===== config.mk =====
export PLATFORM = ihp-sg13g2
export DESIGN_NAME = autocorr_lag_sequencer
export DESIGN_NICKNAME = d
export VERILOG_FILES = /design/src/rtl/lpc_pkg.sv /design/src/rtl/autocorr_frame_buf.sv /design/src/rtl/autocorr_lag_sequencer.sv
export SDC_FILE = /design/constraint.sdc
export NUM_CORES = 2
export LEC_CHECK = 0
export ABC_AREA = 1
export BUFFER_PORTS_ARGS = -buffer_cell sg13g2_buf_2
export CAP_MARGIN = 20
export CORE_MARGIN = 25
export CORE_UTILIZATION = 50
export DETAILED_ROUTE_END_ITERATION = 6
export PLACE_DENSITY = 0.68
export REMOVE_ABC_BUFFERS = 1
export SKIP_CTS_REPAIR_TIMING = 1
export SYNTH_ARGS = -nofsm -noshare
export SYNTH_HDL_FRONTEND = slang
export SYNTH_SLANG_ARGS = --single-unit
export TNS_END_PERCENT = 20

===== constraint.sdc =====
create_clock -name clk -period 3.2 [get_ports clk]
set_input_delay 0.32 -clock clk [delete_from_list [all_inputs] [get_ports clk]]
set_output_delay 0.32 -clock clk [all_outputs]
set_load 0.02 [all_outputs]

===== src/rtl/lpc_pkg.sv =====
// Shared types and defaults for the LPC analysis front end.
package lpc_pkg;

  localparam int LPC_N_SAMPLES = 160;
  localparam int LPC_ORDER     = 10;

  typedef logic signed [15:0] sample_t;
  typedef logic signed [31:0] acc_t;

  typedef enum logic [1:0] {
    LOAD,
    CLEAR,
    RUN,
    OUT
  } seq_state_t;

endpackage


===== src/rtl/autocorr_frame_buf.sv =====
// One-frame sample store: a single write port and two combinational read
// ports, so x[n] and x[n-k] can be fetched in the same cycle.
module autocorr_frame_buf
  import lpc_pkg::*;
#(
  parameter int DEPTH = LPC_N_SAMPLES,
  parameter int AW    = $clog2(DEPTH)
) (
  input  logic          clk,
  input  logic          we,
  input  logic [AW-1:0] wr_addr,
  input  logic [15:0]   wr_data,
  input  logic [AW-1:0] rd_addr_a,
  output logic [15:0]   rd_data_a,
  input  logic [AW-1:0] rd_addr_b,
  output logic [15:0]   rd_data_b
);

  sample_t mem [DEPTH];

  // NOTE: the array has no reset; every location is rewritten by LOAD before
  // it is read, and a reset would stop the array mapping onto RAM.
  always_ff @(posedge clk) begin
    if (we) mem[wr_addr] <= wr_data;
  end

  assign rd_data_a = mem[rd_addr_a];
  assign rd_data_b = mem[rd_addr_b];

endmodule


===== src/rtl/autocorr_lag_sequencer.sv =====
// Feeds sample pairs (x[n], x[n-k]) to the autocorrelation MAC for each lag
// and hands the captured R[k] values downstream over valid/ready.
module autocorr_lag_sequencer
  import lpc_pkg::*;
#(
  parameter int N_SAMPLES = LPC_N_SAMPLES,
  parameter int ORDER     = LPC_ORDER,
  parameter int AW        = $clog2(N_SAMPLES),
  parameter int KW        = $clog2(ORDER + 1)
) (
  input  logic          clk,
  input  logic          reset,
  input  logic          in_valid,
  output logic          in_ready,
  input  logic [15:0]   in_data,
  output logic          mac_clear,
  output logic [15:0]   mac_x,
  output logic [15:0]   mac_x_lagged,
  output logic          mac_last,
  input  logic [31:0]   mac_y,
  output logic          r_valid,
  input  logic          r_ready,
  output logic [31:0]   r_data,
  output logic [KW-1:0] r_lag,
  output logic          r_last
);

  if (ORDER >= N_SAMPLES) begin : g_bad_params
    $error("autocorr_lag_sequencer: ORDER must be less than N_SAMPLES");
  end

  seq_state_t    state;
  logic [AW-1:0] wr_cnt;
  logic [AW-1:0] n;
  logic [KW-1:0] k;
  logic [AW-1:0] k_ext;
  logic [AW-1:0] n_inc;
  logic [AW-1:0] rd_a;
  logic [AW-1:0] rd_b;
  logic [15:0]   buf_a;
  logic [15:0]   buf_b;
  logic          we;

  assign k_ext = AW'(k);
  assign n_inc = n + AW'(1);
  assign we    = in_valid && in_ready;

  // CLEAR prefetches the first pair of the lag; RUN fetches the next one.
  assign rd_a = (state == CLEAR) ? k_ext : n_inc;
  assign rd_b = rd_a - k_ext;

  autocorr_frame_buf #(
    .DEPTH (N_SAMPLES),
    .AW    (AW)
  ) u_buf (
    .clk       (clk),
    .we        (we),
    .wr_addr   (wr_cnt),
    .wr_data   (in_data),
    .rd_addr_a (rd_a),
    .rd_data_a (buf_a),
    .rd_addr_b (rd_b),
    .rd_data_b (buf_b)
  );

  // NOTE: all state and outputs update with non-blocking assignments so every
  // branch below reads the values from before this clock edge.
  always_ff @(posedge clk) begin
    if (reset) begin
      state        <= LOAD;
      wr_cnt       <= '0;
      n            <= '0;
      k            <= '0;
      in_ready     <= 1'b1;
      mac_clear    <= 1'b0;
      mac_last     <= 1'b0;
      mac_x        <= '0;
      mac_x_lagged <= '0;
      r_valid      <= 1'b0;
      r_last       <= 1'b0;
      r_data       <= '0;
      r_lag        <= '0;
    end else begin
      mac_clear <= 1'b0;
      unique case (state)
        LOAD: begin
          if (we) begin
            if (wr_cnt == AW'(N_SAMPLES - 1)) begin
              wr_cnt    <= '0;
              k         <= '0;
              in_ready  <= 1'b0;
              mac_clear <= 1'b1;
              state     <= CLEAR;
            end else begin
              wr_cnt <= wr_cnt + AW'(1);
            end
          end
        end

        CLEAR: begin
          mac_x        <= buf_a;
          mac_x_lagged <= buf_b;
          n            <= k_ext;
          mac_last     <= (k_ext == AW'(N_SAMPLES - 1));
          state        <= RUN;
        end

        RUN: begin
          if (mac_last) begin
            // mac_y already includes the final pair presented this cycle.
            r_data       <= mac_y;
            r_lag        <= k;
            r_valid      <= 1'b1;
            r_last       <= (k == KW'(ORDER));
            mac_x        <= '0;
            mac_x_lagged <= '0;
            mac_last     <= 1'b0;
            state        <= OUT;
          end else begin
            mac_x        <= buf_a;
            mac_x_lagged <= buf_b;
            n            <= n_inc;
            mac_last     <= (n_inc == AW'(N_SAMPLES - 1));
          end
        end

        OUT: begin
          if (r_ready) begin
            r_valid <= 1'b0;
            r_last  <= 1'b0;
            if (k == KW'(ORDER)) begin
              k        <= '0;
              in_ready <= 1'b1;
              state    <= LOAD;
            end else begin
              k         <= k + KW'(1);
              mac_clear <= 1'b1;
              state     <= CLEAR;
            end
          end
        end

        default: state <= LOAD;
      endcase
    end
  end

endmodule


===== ihp-sg13g2_excerpts/config.mk =====
# Some lines of ihp-sg13g2/config.mk
# A value set with ?= is a default, which the design's own settings replace.
export DONT_USE_CELLS += \
sg13g2_lgcp_1 \
sg13g2_sighold \
sg13g2_slgcp_1 \
sg13g2_dfrbp_2
export IO_PLACER_V ?= Metal2
export IO_PLACER_H ?= Metal3
export CORE_MARGIN ?= 17.5
export PLACE_DENSITY ?= 0.65
export MIN_ROUTING_LAYER    ?= Metal2
export MAX_ROUTING_LAYER    ?= Metal5

===== ihp-sg13g2_excerpts/tech.lef =====
# Some lines of ihp-sg13g2/lef/sg13g2_tech.lef
LAYER Metal2
  TYPE ROUTING ;
  DIRECTION VERTICAL ;
  PITCH 0.48 ;
  WIDTH 0.20 ;
END Metal2
LAYER Metal3
  TYPE ROUTING ;
  DIRECTION HORIZONTAL ;
  PITCH 0.42 ;
  WIDTH 0.20 ;
END Metal3
LAYER Metal4
  TYPE ROUTING ;
  DIRECTION VERTICAL ;
  PITCH 0.48 ;
  WIDTH 0.20 ;
END Metal4
LAYER Metal5
  TYPE ROUTING ;
  DIRECTION HORIZONTAL ;
  PITCH 0.42 ;
  WIDTH 0.20 ;
END Metal5
# Some lines of ihp-sg13g2/lef/sg13g2_stdcell.lef
SITE CoreSite
  CLASS CORE ;
  SIZE 0.48 BY 3.78 ;
END CoreSite

===== ihp-sg13g2_excerpts/setRC.tcl =====
# Some lines of ihp-sg13g2/setRC.tcl
# Resistance in kohm and capacitance in pF, per um of wire. Final timing uses extracted values instead.
set_layer_rc -layer Metal2 -resistance 2.53519E-03 -capacitance 1.69121E-04
set_layer_rc -layer Metal3 -resistance 1.54329E-03 -capacitance 1.82832E-04
set_layer_rc -layer Metal4 -resistance 6.31424E-04 -capacitance 1.66454E-04
set_layer_rc -layer Metal5 -resistance 6.84051E-04 -capacitance 8.57431E-05
set_wire_rc -signal -resistance 2.07259E-03 -capacitance 1.73072E-04
set_wire_rc -clock -resistance 2.48603E-03 -capacitance 1.44812E-04

===== ihp-sg13g2_excerpts/cells.lib =====
/* Parts of the Liberty data used for synthesis and timing (excerpt, values as in the source). It
   holds, for a selection of cell families, the type with the most total area after synthesis. It
   also covers part of the worst setup path after layout. Delay tables are given for some arcs of
   that path. Other cells, attributes and tables are omitted. */
/* ihp-sg13g2/lib/sg13g2_stdcell_typ_1p20V_25C.lib */
library (sg13g2_stdcell_typ_1p20V_25C) {
  delay_model : table_lookup;
  capacitive_load_unit (1,pf);
  leakage_power_unit : "1pW";
  time_unit : "1ns";
  voltage_unit : "1V";
  nom_temperature : 25;
  nom_voltage : 1.2;
  operating_conditions (sg13g2_stdcell_typ_1p20V_25C) {
    process : 1;
    temperature : 25;
    voltage : 1.2;
  }
  lu_table_template (TIMING_DELAY_7x7ds1) {
    variable_1 : input_net_transition;
    variable_2 : total_output_net_capacitance;
  }
  cell (sg13g2_a21oi_1) {
    area : 9.072;
    cell_leakage_power : 114.477;
    pin (Y) {
      direction : "output";
      function : "!((A1*A2)+B1)";
      max_capacitance : 0.3;
    }
    pin (A1) {
      direction : "input";
      capacitance : 0.00301392;
    }
    pin (A2) {
      direction : "input";
      capacitance : 0.00304949;
    }
    pin (B1) {
      direction : "input";
      capacitance : 0.00287829;
    }
  }
  cell (sg13g2_buf_1) {
    area : 7.2576;
    pin (X) {
      direction : "output";
      function : "A";
      max_capacitance : 0.3;
      timing () {
        related_pin : "A";
        timing_sense : positive_unate;
        timing_type : combinational;
        cell_fall (TIMING_DELAY_7x7ds1) {
          index_1 ("0.0186, 0.0966, 0.174, 0.3294, 0.6408, 1.263, 2.5074");
          index_2 ("0.001, 0.0234, 0.039, 0.0648, 0.108, 0.18, 0.3");
          values ( \
            "0.0526983, 0.107891, 0.142774, 0.200168, 0.296146, 0.455843, 0.722237", \
            "0.0854813, 0.142136, 0.177085, 0.234525, 0.330515, 0.491617, 0.756459", \
            "0.105421, 0.163464, 0.198522, 0.256115, 0.352066, 0.511884, 0.778005", \
            "0.132725, 0.194589, 0.229552, 0.287209, 0.383192, 0.54323, 0.809102", \
            "0.16867, 0.237272, 0.27227, 0.32979, 0.425438, 0.585066, 0.851331", \
            "0.212305, 0.292907, 0.329177, 0.387075, 0.482603, 0.641712, 0.908017", \
            "0.262584, 0.362418, 0.402889, 0.463657, 0.559591, 0.719389, 0.985341" \
          );
        }
      }
    }
    pin (A) {
      direction : "input";
      capacitance : 0.00226339;
    }
  }
  cell (sg13g2_dfrbpq_1) {
    area : 48.9888;
    cell_leakage_power : 510.516;
    pin (Q) {
      direction : "output";
      function : "IQ";
      max_capacitance : 0.3;
    }
    pin (CLK) {
      direction : "input";
      capacitance : 0.00276968;
    }
    pin (D) {
      direction : "input";
      capacitance : 0.00141962;
    }
    pin (RESET_B) {
      direction : "input";
      capacitance : 0.00508666;
    }
    ff (IQ,IQN) {
      clear : "RESET_B'";
      clocked_on : "CLK";
      next_state : "D";
    }
  }
  cell (sg13g2_inv_4) {
    area : 10.8864;
    pin (Y) {
      direction : "output";
      function : "!(A)";
      max_capacitance : 1.2;
      timing () {
        related_pin : "A";
        timing_sense : negative_unate;
        timing_type : combinational;
        cell_fall (TIMING_DELAY_7x7ds1) {
          index_1 ("0.0186, 0.0966, 0.174, 0.3294, 0.6408, 1.263, 2.5074");
          index_2 ("0.001, 0.0936, 0.156, 0.2592, 0.432, 0.72, 1.2");
          values ( \
            "0.0162646, 0.0721143, 0.106943, 0.164463, 0.260761, 0.421334, 0.688736", \
            "0.0319803, 0.117677, 0.155566, 0.214491, 0.310953, 0.471342, 0.73874", \
            "0.0399339, 0.151627, 0.196367, 0.260684, 0.359729, 0.520436, 0.787565", \
            "0.0498548, 0.202455, 0.260076, 0.338028, 0.4494, 0.616963, 0.884761", \
            "0.0632911, 0.277363, 0.355427, 0.458509, 0.59727, 0.791468, 1.07765", \
            "0.0809626, 0.381209, 0.492814, 0.63427, 0.822692, 1.06998, 1.41155", \
            "0.10351, 0.516585, 0.67809, 0.883321, 1.14304, 1.48649, 1.93155" \
          );
        }
      }
    }
    pin (A) {
      direction : "input";
      capacitance : 0.0112211;
    }
  }
  cell (sg13g2_nand2_1) {
    area : 7.2576;
    cell_leakage_power : 81.2456;
    pin (Y) {
      direction : "output";
      function : "!(A*B)";
      max_capacitance : 0.3;
    }
    pin (A) {
      direction : "input";
      capacitance : 0.00288593;
    }
    pin (B) {
      direction : "input";
      capacitance : 0.00297812;
    }
  }
  cell (sg13g2_nand3_1) {
    area : 9.072;
    pin (Y) {
      direction : "output";
      function : "!(A*B*C)";
      max_capacitance : 0.3;
      timing () {
        related_pin : "A";
        timing_sense : negative_unate;
        timing_type : combinational;
        cell_fall (TIMING_DELAY_7x7ds1) {
          index_1 ("0.0186, 0.0966, 0.174, 0.3294, 0.6408, 1.263, 2.5074");
          index_2 ("0.001, 0.0234, 0.039, 0.0648, 0.108, 0.18, 0.3");
          values ( \
            "0.0439296, 0.180243, 0.273306, 0.426913, 0.684112, 1.11264, 1.82685", \
            "0.0694206, 0.217081, 0.310674, 0.464647, 0.722055, 1.15111, 1.86538", \
            "0.0856332, 0.252329, 0.347774, 0.502035, 0.759518, 1.18809, 1.90242", \
            "0.108146, 0.311207, 0.416124, 0.575859, 0.834069, 1.2623, 1.97746", \
            "0.140848, 0.401689, 0.527262, 0.708536, 0.98259, 1.41476, 2.12781", \
            "0.187646, 0.531913, 0.692326, 0.915855, 1.23504, 1.70455, 2.43509", \
            "0.254861, 0.712685, 0.926169, 1.21319, 1.61689, 2.17871, 2.99382" \
          );
        }
      }
    }
    pin (A) {
      direction : "input";
      capacitance : 0.00287977;
    }
    pin (B) {
      direction : "input";
      capacitance : 0.00300949;
    }
    pin (C) {
      direction : "input";
      capacitance : 0.00297917;
    }
  }
  cell (sg13g2_o21ai_1) {
    area : 9.072;
    cell_leakage_power : 126.64;
    pin (Y) {
      direction : "output";
      function : "!((A1+A2)*B1)";
      max_capacitance : 0.3;
    }
    pin (A1) {
      direction : "input";
      capacitance : 0.00337155;
    }
    pin (A2) {
      direction : "input";
      capacitance : 0.0033406;
    }
    pin (B1) {
      direction : "input";
      capacitance : 0.00320963;
    }
  }
}

---- Word-level counts from Yosys, hierarchy flattened ----
Memory sizes are Yosys's and may differ from the RTL's.
Index checks and enable logic that the tools add are counted.
word-level totals
  flip-flop bits (word level) ............. 95
  RAM bits ................................ 2560
  input bits .............................. 52
  output and inout bits ................... 73
  logic and storage cells ................. 80
  memories kept ........................... 1
memories
  memory     depth  width  rd ports  clocked after memory_dff  write ports  line                      RTL
  u_buf.mem  160    16     2         0                         1            autocorr_frame_buf.sv:19  sample_t mem [DEPTH];
operators by class
  add/sub/neg operators ................... 4
  equality and inequality tests ........... 12
  mux-type cells .......................... 38
  reduce and logical (&&, ||, !) cells .... 12
operators with widths
  cell                 number
  $pmux 16 s2          2
  $mux 16              2
  $mux 8               3
  $add 8x1->8 const B  2
  $eq 8x8->1 const B   2
  $mux 4               4
  $pmux 8 s2           1
  $mux 1               15
  $ne 2x2->1 const B   5
  $pmux 1 s2           5
  $mux 2               4
  $pmux 2 s4           1
  $pmux 4 s2           1
  $reduce_and 4->1     2
  $sub 8x4->8          1
  $reduce_and 2->1     3
  $reduce_bool 2->1    3
  $reduce_and 5->1     1
  $add 4x1->4 const B  1
  $eq 2x2->1 const B   2
  $eq 4x4->1 const B   1
  $reduce_and 3->1     1
  $eq 2x1->1 const B   1
  $logic_not 2->1      1
  2 further kinds      2

---- Longest topological paths before layout ----
An unclocked memory read counts as a cell.
  depth after elaboration ................. 6
  depth in mapped cells ................... 26
  gate-level depth less buffers ........... 20

---- By module ----
A second synthesis with hierarchy kept.
unflattened totals
  cells, all modules ...................... 21460
  area, all modules ....................... 304732.9 µm²
modules (own cells, without submodules)
  module                  times used  cells an instance  area an instance (µm²)  seq. area each (µm²)
  autocorr_frame_buf      1           20977              296756.3                125411.3
  autocorr_lag_sequencer  1           483                7976.6                  4653.9

---- Worst setup path before layout ----
No wires, ideal clock.
  path kind ............................... register to register
  start point ............................. reg n[0]
  end point ............................... reg mac_x_lagged[13]
  library setup time ...................... 117 ps
  arrival time ............................ 1775 ps
  data required time ...................... 3083 ps
  setup slack ............................. 1308 ps
  cell stages (with the launch flop) ...... 24
  path buffers ............................ 10
  period minus slack after synthesis ...... 1892 ps
  cells stage by stage .................... dfrbpq_1 buf_16 nand2_2 or2_1 buf_4 xnor2_1 buf_4 inv_4 nor2_2 buf_8 inv_2 buf_8 nand3_1 buf_4 nand2_1 buf_8 buf_16 buf_16 buf_4 o21ai_1 nand2_1 nand2_2 nand2_2 nand2_2
on the way
  cells in the longest elaborated chain, start to end .. 6
RTL lines
  element                 line                           RTL
  start, declared         autocorr_lag_sequencer.sv:34   logic [AW-1:0] n;
  start signal, assigned  autocorr_lag_sequencer.sv:103  n <= k_ext;
  start signal, assigned  autocorr_lag_sequencer.sv:122  n <= n_inc;
  $add 8x1->8 (*)         autocorr_lag_sequencer.sv:45   assign n_inc = n + AW'(1);
  $mux 8 (*)              autocorr_lag_sequencer.sv:49   assign rd_a = (state == CLEAR) ? k_ext : n_inc;
  $sub 8x4->8 (*)         autocorr_lag_sequencer.sv:50   assign rd_b = rd_a - k_ext;
  $mem_v2 160x16 (*)      n/a
  $mux 16                 autocorr_lag_sequencer.sv:109  if (mac_last) begin
  $pmux 16 s2 (*)         autocorr_lag_sequencer.sv:85   unique case (state)
  end signal, assigned    autocorr_lag_sequencer.sv:102  mac_x_lagged <= buf_b;
  end signal, assigned    autocorr_lag_sequencer.sv:121  mac_x_lagged <= buf_b;
  end, declared           autocorr_lag_sequencer.sv:18   output logic [15:0] mac_x_lagged,
Mark *: on every way between the ends. The rest lies on a longest branch, timed or not.
A chain may end at the register's enable or synchronous reset.

---- Final worst setup path ----
  start point ............................. reg state[1]
  end point ............................... reg mac_x_lagged[8]
on the way
  cells in the longest elaborated chain, start to end .. 6
RTL lines
  element                 line                                                        RTL
  start, declared         autocorr_lag_sequencer.sv:32                                seq_state_t state;
  start signal, assigned  autocorr_lag_sequencer.sv:70                                state <= LOAD;
  start signal, assigned  autocorr_lag_sequencer.sv:93                                state <= CLEAR;
  start signal, assigned  autocorr_lag_sequencer.sv:105                               state <= RUN;
  $eq 2x1->1              autocorr_lag_sequencer.sv:49, autocorr_lag_sequencer.sv:85
  $mux 8                  autocorr_lag_sequencer.sv:49
  $sub 8x4->8             autocorr_lag_sequencer.sv:50
  $mem_v2 160x16          n/a
  $mux 16                 autocorr_lag_sequencer.sv:109
  $pmux 16 s2             autocorr_lag_sequencer.sv:85
Several ways; a longest one is shown, not always the timed one.

---- Cells and area after synthesis, for the excerpt's cell types ----
instances and area
  cell              number  area of all instances (µm²)
  dfrbpq_1          2655    130065.3
  nand2_1           5920    42965.0
  o21ai_1           4448    40352.3
  nand3_1           1890    17146.1
  a21oi_1           1683    15268.2
  buf_1             816     5922.2
  inv_4             6       65.3
  other types (31)  4499    47186.2
  total             21917   298970.4

---- Cell delays on the worst setup path of the routed design ----
Loads are pin plus wire capacitance. Wire resistance can move a delay away from a plain table lookup.
start of the path
  path kind ............................... register to register
  launch clock arrival .................... 0.5207 ns
arc by arc
  cell           pins    edges       input wire delay (ns)  slew at the input (ns)  output load (pF)  cell delay (ns)  output arrival (ns)
  dfrbpq_1       CLK->Q  rise->rise  0.0000                 0.0253                  0.0235            0.2250           0.7456
  inv_4          A->Y    rise->fall  0.0003                 0.1014                  0.0135            0.0443           0.7902
  nand2_2        B->Y    fall->rise  0.0001                 0.0293                  0.0362            0.0802           0.8705
  buf_1          A->X    rise->rise  0.0006                 0.0866                  0.0248            0.1486           1.0197
  nand3_1        A->Y    rise->fall  0.0003                 0.1074                  0.0129            0.1514           1.1713
  buf_1          A->X    fall->fall  0.0001                 0.1348                  0.0052            0.1060           1.2774
  nand3_1        B->Y    fall->rise  0.0000                 0.0294                  0.0123            0.0665           1.3440
  nand2_2        B->Y    rise->fall  0.0002                 0.1016                  0.0426            0.1610           1.5052
  buf_8          A->X    fall->fall  0.0003                 0.1416                  0.0650            0.1358           1.6413
  buf_4          A->X    fall->fall  0.0056                 0.0440                  0.0131            0.0830           1.7299
  inv_4          A->Y    fall->rise  0.0001                 0.0255                  0.0867            0.0818           1.8118
  buf_1          A->X    rise->rise  0.0031                 0.0950                  0.0526            0.2290           2.0439
  (+2 left out)  n/a     n/a         n/a                    n/a                     n/a               n/a              n/a
  nand2_1        A->Y    fall->rise  0.0000                 0.0392                  0.0046            0.0394           2.2686
  nand2_1        A->Y    rise->fall  0.0000                 0.0402                  0.0039            0.0493           2.3180
  nand2_1        B->Y    fall->rise  0.0000                 0.0404                  0.0076            0.0538           2.3717
  nand2_1        A->Y    rise->fall  0.0001                 0.0461                  0.0236            0.1392           2.5110
  nand3_1        B->Y    fall->rise  0.0009                 0.1483                  0.0054            0.0855           2.5974
  nand3_1        B->Y    rise->fall  0.0001                 0.0622                  0.0303            0.2484           2.8458
  nand3_1        A->Y    fall->rise  0.0011                 0.2642                  0.0358            0.2419           3.0888
  buf_1          A->X    rise->rise  0.0020                 0.1964                  0.0139            0.1468           3.2376
  nand3_1        A->Y    rise->fall  0.0002                 0.0682                  0.0130            0.1372           3.3751
  nand2_2        A->Y    fall->rise  0.0002                 0.1385                  0.0062            0.0556           3.4309
  nand2_2        A->Y    rise->fall  0.0000                 0.0597                  0.0070            0.0534           3.4843
  nand2_2        A->Y    fall->rise  0.0000                 0.0596                  0.0028            0.0334           3.5177
at the end point
  arrival time ............................ 3.5178 ns
  data required time ...................... 3.6090 ns
  setup slack ............................. 0.0912 ns

==> summary.txt <==
Status
  • Outcome: finished with violations
  • Violated checks: fanout limit

Power and ir drop
  • P_leak: 17580 nW
  • Switching power: 0.02077 W
  • Comb power frac: 14.6%
  • Clk network pwr share: 34.9%
  • Seq pwr share: 50.6%
  • Total power: 0.09055 W
  • Pwr dens: 266.9 nW/um2
  • Worst vdd ir: 33.97 mV
  • Int Power: 0.06976 W
  • Switching part of the total power: 22.94%

Layout
  • Filler cell count: 33.66k
  • Area of the multi-input gates: 130800 um2
  • Sequential Area: 130100 um2
  • Ratio of cells with drive above 1 in the final layout: 5.325%
  • Post-layout nets: 26.39k
  • Area Overhead vs Synth: 13.49%

Global route
  • Total Routing Usage GR: 15.65%
  • Initial antenna violation count: 26
  • Gr ovfl total: 0
  • First-pass GRT wire length: 1219 mm
  • Largest net degree at the start of global routing: 17
  • Vias in the first global route: 151.6k

Setup path
  • Worst Path Required: 3610 ps
  • Crit path max fanout: 8
  • CP Data Arrival Time: 3520 ps
  • CP Capture Type: flip-flop
  • CP Class: reg2reg
  • Critical Path Source Type: flip-flop

Logic synthesis
  • Synthesized area: 299000 um2
  • YS warnings: 1
  • Sequential fraction of the synthesis area: 43.50%
  • Synth Instances: 21.92k
  • Number of synthesized register bits: 2655
  • Top cells by area, synth: dfrbpq_1 44%, nand2_1 14%, o21ai_1 13%
  • Synth top area share: 43.50%
  • Post-synthesis cell type count: 38
  • Most frequent cell after synthesis: nand2_1
  • Synth Area per Inst: 13.64 um2
  • Top FF cell, synth: dfrbpq_1
  • Post-synth top area cell: dfrbpq_1
  • Top cells by count, synth: 5920 x nand2_1, 4448 x o21ai_1, 2655 x dfrbpq_1

Floorplan
  • Initial Util: 50.17%
  • Die Ht: 823.3 um
  • Die area: 677800 um2
  • Die Wd: 823.3 um
  • Tapcell count: 0
  • Core Rows: 204
  • CORE AREA: 595900 um2
  • I/O pins: 125

STA
  • Pin slew with the least headroom to its limit: 1073 ps
  • RSZ-0062 raised after global routing: true
  • Tcrit/Tclk final: 97.15%
  • Final setup viols: 0
  • Final Max Slew Viols: 0
  • Final hold vios: 0
  • Final critical-path required period: 3109 ps
  • Final worst slack: 91.22 ps
  • Slew HR: 57.21%
  • Pins over their fanout limit: 8
  • Fmax achieved: 321.7 MHz
  • Clock Skew: 21.73 ps

Place
  • Post-DP HPWL: 682.9 mm
  • Routability congestion estimate: 0.6236
  • Input/output buffers: 124
  • Place WS: -130.1 ps

Drt
  • TritonRoute pass-1 iters: 5
  • Via count: 167.7k
  • Detail Route Antenna Nets: 0
  • Via-to-Cell Ratio: 6.351
  • Drc violations: 0
  • 1st-iter DRT viols: 16.31k
  • Wirelength, routed: 866.4 mm
  • Routed WL per cell: 32.82 um

Clock network
  • Clk slew on worst S/H paths: 30 ps
  • CTS Buf Count: 401
  • CTS tree: done
  • Clock sinks: 2655
  • Clock Path Buffers: 4
  • Worst-Skew Late Latency: 520 ps
  • Clock root cell: buf_16
  • H-tree depth: 6

Worst hold path
  • Path type of the worst min-delay path: reg2reg

Job
  • Max-cap violations: 0
cells in the final DEF, fill, tap and decap left out, types with 45 or more instances in the layout:
cell type,n
a21oi_1,1678
buf_1,2666
buf_16,460
buf_2,586
buf_4,137
buf_8,127
dfrbpq_1,2653
dlygate4sd3_1,46
inv_1,1420
nand2_1,5910
nand2_2,63
nand2b_1,498
nand3_1,1890
nor2_1,614
nor2b_1,302
nor3_1,45
o21ai_1,4448
tiehi,2655
sequential cells by signal (all words and copies together) (netlist names), 2 cells and up:
register / flops
wr_cnt: 8
state: 2
mac_x_lagged: 16
u_buf.mem: 2560
k: 4
mac_x: 16
n: 8
r_data: 32
r_lag: 4
worst paths after layout:
kind                          start                 to  slack [ps]  cells after the start
setup / recovery           state[1]    mac_x_lagged[8]          90                     25
hold / removal    u_buf.mem[92][10]  u_buf.mem[92][10]         280                      2
setup reg to reg           state[1]    mac_x_lagged[8]          90                     25
hold reg to reg   u_buf.mem[92][10]  u_buf.mem[92][10]         280                      2
cell type report:
type                    count  share of cell area, %
clock buffers             453                  6.056
inverters                1431                  2.315
tie cells                2655                  5.679
multi-input cells       15620                  38.54
flip-flops and latches   2655                  38.33
diodes                     12                0.01925
repair buffers           3569                  9.053
clock inverters             1               0.001604
through the flow:
stage                     std cells  util, %  hold WS [ps]  TNS [ps]  cell area, um2
after global routing          26390    56.93         134.7    -555.1          339300
after detailed placement      25870    53.27         280.6    -356.1          317400
after global placement        25860    53.26         276.9    -210.3          317400
final                         26400    56.94         284.2         0          339300
after floorplan               22360        -         267.9   -963740          287900
after CTS                     26320    56.72        -290.9    -586.7          338000
logic make-up after synthesis:
kind of cell,Yosys count,synth area share [%]
multiplexers,28,0.1699
flip-flops,2655,43.50
AO/OA/AOI/OAI,6219,18.98
AND/OR/NAND/NOR,9360,24.49
other,1,0.002428
XOR/XNOR,15,0.07283
buffers and inverters,3639,12.78
critical path: stages (launching register included):
cell and delay, ps:
dfrbpq_1 220, inv_4 40, nand2_2 80, buf_1 150, nand3_1 150, buf_1 110
nand3_1 70, nand2_2 160, buf_8 140, buf_4 80, inv_4 80, buf_1 230
buf_1 130, nand2_1 50, nand2_1 40, nand2_1 50, nand2_1 50, nand2_1 140
nand3_1 90, nand3_1 250, nand3_1 240, buf_1 150, nand3_1 140, nand2_2 60
nand2_2 50, nand2_2 30
power by group through the flow:
stage | registers, W | clock network, W | logic, W
after global placement | 0.0462 | 0 | 0.0125
after detailed placement | 0.0462 | 0 | 0.0126
after floorplan | 0.0460 | 0 | 0.0137
after global routing | 0.0458 | 0.0326 | 0.0141
final | 0.0458 | 0.0316 | 0.0132
after CTS | 0.0458 | 0.0313 | 0.0127
routing by layer:
metal   up-vias  global-route usage [%]  wire length, um
Metal3     9661                   24.97           377700
Metal4      379                   2.725           106400
Metal5        -                  0.2170             6840
Metal2    77700                   35.86           375500
Metal1    79920                       -                -
(Power assumes the default switching activity.)
